<file path="src/rtl/phy_tx_pkg.sv">
// Shared types and constants for the phy_tx clock scheduler.
package phy_tx_pkg;

    typedef enum logic [1:0] {
        ST_IDLE   = 2'd0,
        ST_WARMUP = 2'd1,
        ST_RUN    = 2'd2,
        ST_DRAIN  = 2'd3
    } state_e;

    localparam int DEF_DIV_2F   = 4;
    localparam int DEF_DIV_F    = 2;
    localparam int DEF_WARMUP_F = 2;

    // Counter width for a modulo-m counter; never narrower than one bit.
    function automatic int cnt_w(input int m);
        return (m > 1) ? $clog2(m) : 1;
    endfunction

endpackage

</file>
<file path="src/rtl/phy_tx_div_cnt.sv">
// Modulo-MOD counter with synchronous clear and terminal-count decode.
module phy_tx_div_cnt #(
    parameter int MOD = 4,
    parameter int W   = 2
) (
    input  logic         clk_8f,
    input  logic         reset,
    input  logic         clr,
    input  logic         inc,
    output logic [W-1:0] cnt,
    output logic         tc
);

    logic [W-1:0] cnt_q, cnt_d;

    assign cnt = cnt_q;
    assign tc  = (cnt_q == W'(MOD - 1));

    // Next count: clear dominates, otherwise step and wrap at MOD-1.
    always_comb begin
        cnt_d = cnt_q;
        if (clr)
            cnt_d = '0;
        else if (inc)
            cnt_d = tc ? '0 : cnt_q + W'(1);
    end

    // Count register.
    always_ff @(posedge clk_8f) begin
        if (reset)
            cnt_q <= '0;
        else
            cnt_q <= cnt_d;
    end

endmodule

</file>
<file path="src/rtl/phy_tx_clk_sched.sv">
// Clock-enable sequencer for phy_tx: start/stop handshake, warm-up, and
// clk_f-aligned graceful stop. Optional square-wave clock outputs are
// built when CLK_OUT_EN is defined.
module phy_tx_clk_sched
    import phy_tx_pkg::*;
#(
    parameter int DIV_2F   = DEF_DIV_2F,
    parameter int DIV_F    = DEF_DIV_F,
    parameter int WARMUP_F = DEF_WARMUP_F
) (
    input  logic                      clk_8f,
    input  logic                      reset,
    input  logic                      start_req,
    input  logic                      stop_req,
`ifdef CLK_OUT_EN
    output logic                      clk_2f,
    output logic                      clk_f,
`endif
    output logic                      busy,
    output logic                      ready,
    output logic                      ce_2f,
    output logic                      ce_f,
    output logic [$clog2(DIV_2F)-1:0] phase
);

    localparam int W8 = cnt_w(DIV_2F);
    localparam int W2 = cnt_w(DIV_F);
    localparam int WW = cnt_w(WARMUP_F);

    state_e         state_q, state_d;
    logic           active, clr;
    logic [W8-1:0]  cnt8;
    logic [W2-1:0]  cnt2;
    logic [WW-1:0]  warm;
    logic           cnt8_tc, cnt2_tc, warm_tc;

    // Counters are held at zero in IDLE and cleared on any return to IDLE,
    // so a restart always begins a fresh period.
    assign active = (state_q != ST_IDLE);
    assign clr    = (state_q == ST_IDLE) || (state_d == ST_IDLE);

    phy_tx_div_cnt #(.MOD(DIV_2F), .W(W8)) u_cnt8 (
        .clk_8f(clk_8f), .reset(reset), .clr(clr), .inc(1'b1),
        .cnt(cnt8), .tc(cnt8_tc)
    );

    phy_tx_div_cnt #(.MOD(DIV_F), .W(W2)) u_cnt2 (
        .clk_8f(clk_8f), .reset(reset), .clr(clr), .inc(ce_2f),
        .cnt(cnt2), .tc(cnt2_tc)
    );

    phy_tx_div_cnt #(.MOD(WARMUP_F), .W(WW)) u_warm (
        .clk_8f(clk_8f), .reset(reset), .clr(clr), .inc(ce_f),
        .cnt(warm), .tc(warm_tc)
    );

    // Strobes decode registered state only.
    assign ce_2f = active && cnt8_tc;
    assign ce_f  = ce_2f && cnt2_tc;
    assign busy  = active;
    assign ready = (state_q == ST_RUN);
    assign phase = active ? cnt8[$clog2(DIV_2F)-1:0] : '0;

    // State register.
    always_ff @(posedge clk_8f) begin
        if (reset)
            state_q <= ST_IDLE;
        else
            state_q <= state_d;
    end

    // Next-state: start wins in IDLE, stop wins elsewhere; RUN stop on a
    // ce_f boundary skips DRAIN since the period is already complete.
    always_comb begin
        state_d = state_q;
        case (state_q)
            ST_IDLE:   if (start_req) state_d = ST_WARMUP;
            ST_WARMUP: begin
                if (stop_req)              state_d = ST_IDLE;
                else if (ce_f && warm_tc)  state_d = ST_RUN;
            end
            ST_RUN:    if (stop_req) state_d = ce_f ? ST_IDLE : ST_DRAIN;
            ST_DRAIN:  if (ce_f)     state_d = ST_IDLE;
            default:   state_d = ST_IDLE;
        endcase
    end

`ifdef CLK_OUT_EN
    logic clk_2f_q, clk_2f_d, clk_f_q, clk_f_d;
    logic tgl_2f, tgl_f;

    assign tgl_2f = active && (cnt8_tc || (cnt8 == W8'(DIV_2F / 2 - 1)));
    assign tgl_f  = (DIV_F % 2 == 1) ? ce_f
                  : (ce_2f && (cnt2_tc || (cnt2 == W2'(DIV_F / 2 - 1))));
    assign clk_2f = clk_2f_q;
    assign clk_f  = clk_f_q;

    // Square waves toggle on period boundaries and are forced low in IDLE.
    always_comb begin
        clk_2f_d = clk_2f_q ^ tgl_2f;
        clk_f_d  = clk_f_q ^ tgl_f;
        if (state_d == ST_IDLE) begin
            clk_2f_d = 1'b0;
            clk_f_d  = 1'b0;
        end
    end

    // Square-wave registers.
    always_ff @(posedge clk_8f) begin
        if (reset) begin
            clk_2f_q <= 1'b0;
            clk_f_q  <= 1'b0;
        end else begin
            clk_2f_q <= clk_2f_d;
            clk_f_q  <= clk_f_d;
        end
    end
`endif

endmodule
</file>
<file path="config.mk">
export PLATFORM = asap7
export DESIGN_NAME = phy_tx_clk_sched
export DESIGN_NICKNAME = d
export VERILOG_FILES = /design/src/rtl/phy_tx_pkg.sv /design/src/rtl/phy_tx_div_cnt.sv /design/src/rtl/phy_tx_clk_sched.sv
export SDC_FILE = /design/constraint.sdc
export NUM_CORES = 1
export LEC_CHECK = 0
export BUFFER_PORTS_ARGS = -buffer_cell BUFx2_ASAP7_75t_R
export CAP_MARGIN = 10
export CORE_AREA = 1 1 5.1 5.3
export CORNER = BC
export CTS_CLUSTER_DIAMETER = 8
export DETAILED_ROUTE_END_ITERATION = 6
export DIE_AREA = 0 0 6.1 6.3
export PLACE_DENSITY = 0.63
export SETUP_SLACK_MARGIN = 30.0
export SLEW_MARGIN = 20
export SYNTH_ARGS = -nofsm -noshare
export SYNTH_HDL_FRONTEND = slang
export SYNTH_HIERARCHICAL = 1
export SYNTH_MINIMUM_KEEP_SIZE = 0
export SYNTH_SLANG_ARGS = --single-unit
</file>
<file path="constraint.sdc">
# times in ps, capacitances in fF
create_clock -name clk_8f -period 220 [get_ports clk_8f]
set_input_delay 22 -clock clk_8f [delete_from_list [all_inputs] [get_ports clk_8f]]
set_output_delay 22 -clock clk_8f [all_outputs]
set_load 5 [all_outputs]
</file>
==> results.md <==
* Status: finished clean
* Synthesis-stage register bit count at 6
* Sequential area share after synthesis at between 30% and 40%
* Final critical-path required period at approximately 180 ps
* Crit Path Max Fanout at 5
* HP Class: in2reg
* Num rows at 15
* Initial Utilization at 34.3%
* Clk sinks at 6
* Mapped Avg Cell Area at 0.117 µm²
* CTS tree: done
* Pwr dens at about 12000 mW/mm²
* Fraction of layout instances using a drive strength above 1 at 45.0%
* Post_cts resized at 0
* Rel. slew slack at ~84%
* Static Leak at ~4.2 nW
* Clock buffer depth at 2
* Final Cycle Share at between 80% and 90%
* Max Cap Viol at 0
* RePlAce Congestion at ~0.47
* Residual DRC at 0
* Layout area overhead at 30.0%
* Fmax at 5470 MHz
* Mapped Area at 5.63 µm²
* Core area at 16.4 µm²
* Synth area leaders: DFFHQNx1, AND2x2, XOR2x1
* Pin count of the biggest net entering global routing at 7
* WS Path Type: reg2reg
* Clock Latency Late Sink at approximately 27 ps
* Synthesized instance count at 48
* Setup Buffers After CTS at 0
* Crit path required time at between 200 and 250 ps
* DP HPWL at ~69 µm
* Fin nets at 66
* Worst setup margin at ~37 ps
* R2r setup slk at 37 ps
* Die Ht at between 6 and 7 µm
* Ys Warns at 35
* Fill count at between 100 and 150
* Max-slew violation count at 0
* VDD IR max at ~0.0021 V
* Pre-CTS setup slack at ~32 ps
* Commonest non-fill, non-tap cell in the layout: BUFx2
* Antenna viol nets, final at 0
* Die ar. at roughly 38 µm²
* CP startpoint kind: flip-flop
* First-pass GRT wire length at about 140 µm
* Final hold viol count at 0
* Grt ovf at 0
* Internal at around 0.066 mW
* Number of global-route vias before repair at just under 400
* Clock power frac at 37.6%
* Net Sw Frac at roughly a quarter
* H-tree Lvls at 1
* Yosys top cell area share at between 30% and 40%
* Wire per inst at roughly 0.93 µm
* Worst-Margin Slew at slightly above 50 ps
* Routed wire length at about 84 µm
* Num ports at 10
* Setup Skew at 1.06 ps
* Number of port buffers at 9
* Hold buffer count at CTS at 0
* Final setup fails at 0
* TNS Setup at 0 ps
* Reg power frac at 49.0%
* Unique cell type count in the Yosys netlist at 20
* Unrepaired setup endpoints after global routing: no
* Reg clk slew, reported paths at ~9.4 ps
* Net Sw Power at between 0.02 and 0.025 mW
* Combinational share of power at between 10% and 20%
* CTS Buf Count at 3
* Pre-Repair DR Iteration Count at 2
* CP endpoint kind: flip-flop
* Clock root cell: BUFx2
* Vias per cell at between 4 and 5
* Diodes inserted at 0
* Drt initial violations at 9
* Gr usage total at 3.04%
* Vias at approximately 400
* Most frequent cells in the layout: BUFx2, INVx1, DFFHQNx1, AND2x2
* Largest area contributor in the netlist: DFFHQNx1
* Die width at between 6 and 7 µm
* CP Data Arrival Time at between 200 and 250 ps
[cell type report]
type | count | area (µm²) | share of cell area (%)
clock buffer | 3 | 0.219 | 2.99
multi-input combinational | 29 | 3.18 | 43.4
tap | 30 | 0.875 | 12.0
tie | 3 | 0.131 | 1.79
timing repair buffer | 9 | 0.656 | 8.96
sequential | 6 | 1.75 | 23.9
inverter | 10 | 0.510 | 6.97
[synthesized netlist by cell type]
cell      number
OA21x2         3
OAI22x1        1
BUFx2          2
NAND2x1        3
DFFHQNx1       6
XNOR2x1        1
OR3x1          2
NOR3x1         2
XOR2x1         2
AND3x2         1
AND3x1         2
NOR2x1         2
NAND2x2        1
TIEHIx1        1
AND2x2         5
INVx4          1
INVx2          2
INVx1          7
OA211x2        2
AO21x1         2
[sequential cells by signal (all words and copies together) (netlist names)]
register    count
u_cnt2/cnt      1
u_warm/cnt      1
state_q         2
u_cnt8/cnt      2
[per-stage QoR]
step	area (µm²)	util [%]	power, mW	cells	hold WS (ps)
floorplan	5.72	-	0.0533	50	18.0
global placement	7.10	43.3	0.0568	87	36.9
detailed placement	7.10	43.3	0.0568	87	36.4
CTS	7.32	44.6	0.0893	90	8.10
global route	7.32	44.6	0.0914	90	8.31
finish	7.32	44.6	0.0891	90	8.05
[final timing paths]
kind                              start                         end  depth (start not counted)
max reg2reg  u_cnt8/cnt[0]$_SDFFE_PP0P_  u_cnt8/cnt[1]$_SDFFE_PP0P_                          5
max          u_cnt8/cnt[0]$_SDFFE_PP0P_  u_cnt8/cnt[1]$_SDFFE_PP0P_                          5
min                               reset     u_cnt2/cnt$_SDFFE_PP0P_                          2
min reg2reg     u_cnt2/cnt$_SDFFE_PP0P_     u_cnt2/cnt$_SDFFE_PP0P_                          2
[power groups by stage]
stage          sequential [mW]  clock (mW)  combinational [mW]
4_1_cts                 0.0437      0.0336              0.0120
5_1_grt                 0.0437      0.0352              0.0125
2_1_floorplan           0.0447           0             0.00864
3_5_place_dp            0.0448           0              0.0120
6_report                0.0437      0.0336              0.0119
3_3_place_gp            0.0448           0              0.0120
[metal layers]
layer | wire (µm) | global-route usage, % | vias up
M5 | 3 | 2.07 | 0
M4 | 11 | 2.41 | 7
M2 | 36 | 6.47 | 198
M1 | - | - | 164
M7 | 0 | 0 | -
M6 | 0 | 0 | 0
M3 | 33 | 4.48 | 26
[worst max-delay path: stages (launching register included)]
cell and delay [ps]:
DFFHQNx1 54, NOR2x1 26, OA211x2 38, OA21x2 24, NOR2x1 12, AND3x2 21
[kinds of logic after synthesis]
| group | share of synthesized area, % |
|---|---|
| DFF | 31.1 |
| buffers and inverters | 11.7 |
| other | 0.777 |
| AOI/OAI and AO/OA | 15.3 |
| and+or+nand+nor | 31.9 |
| xor gates and xnor gates | 9.33 |
Note: power is estimated with default switching activity, not from simulation.
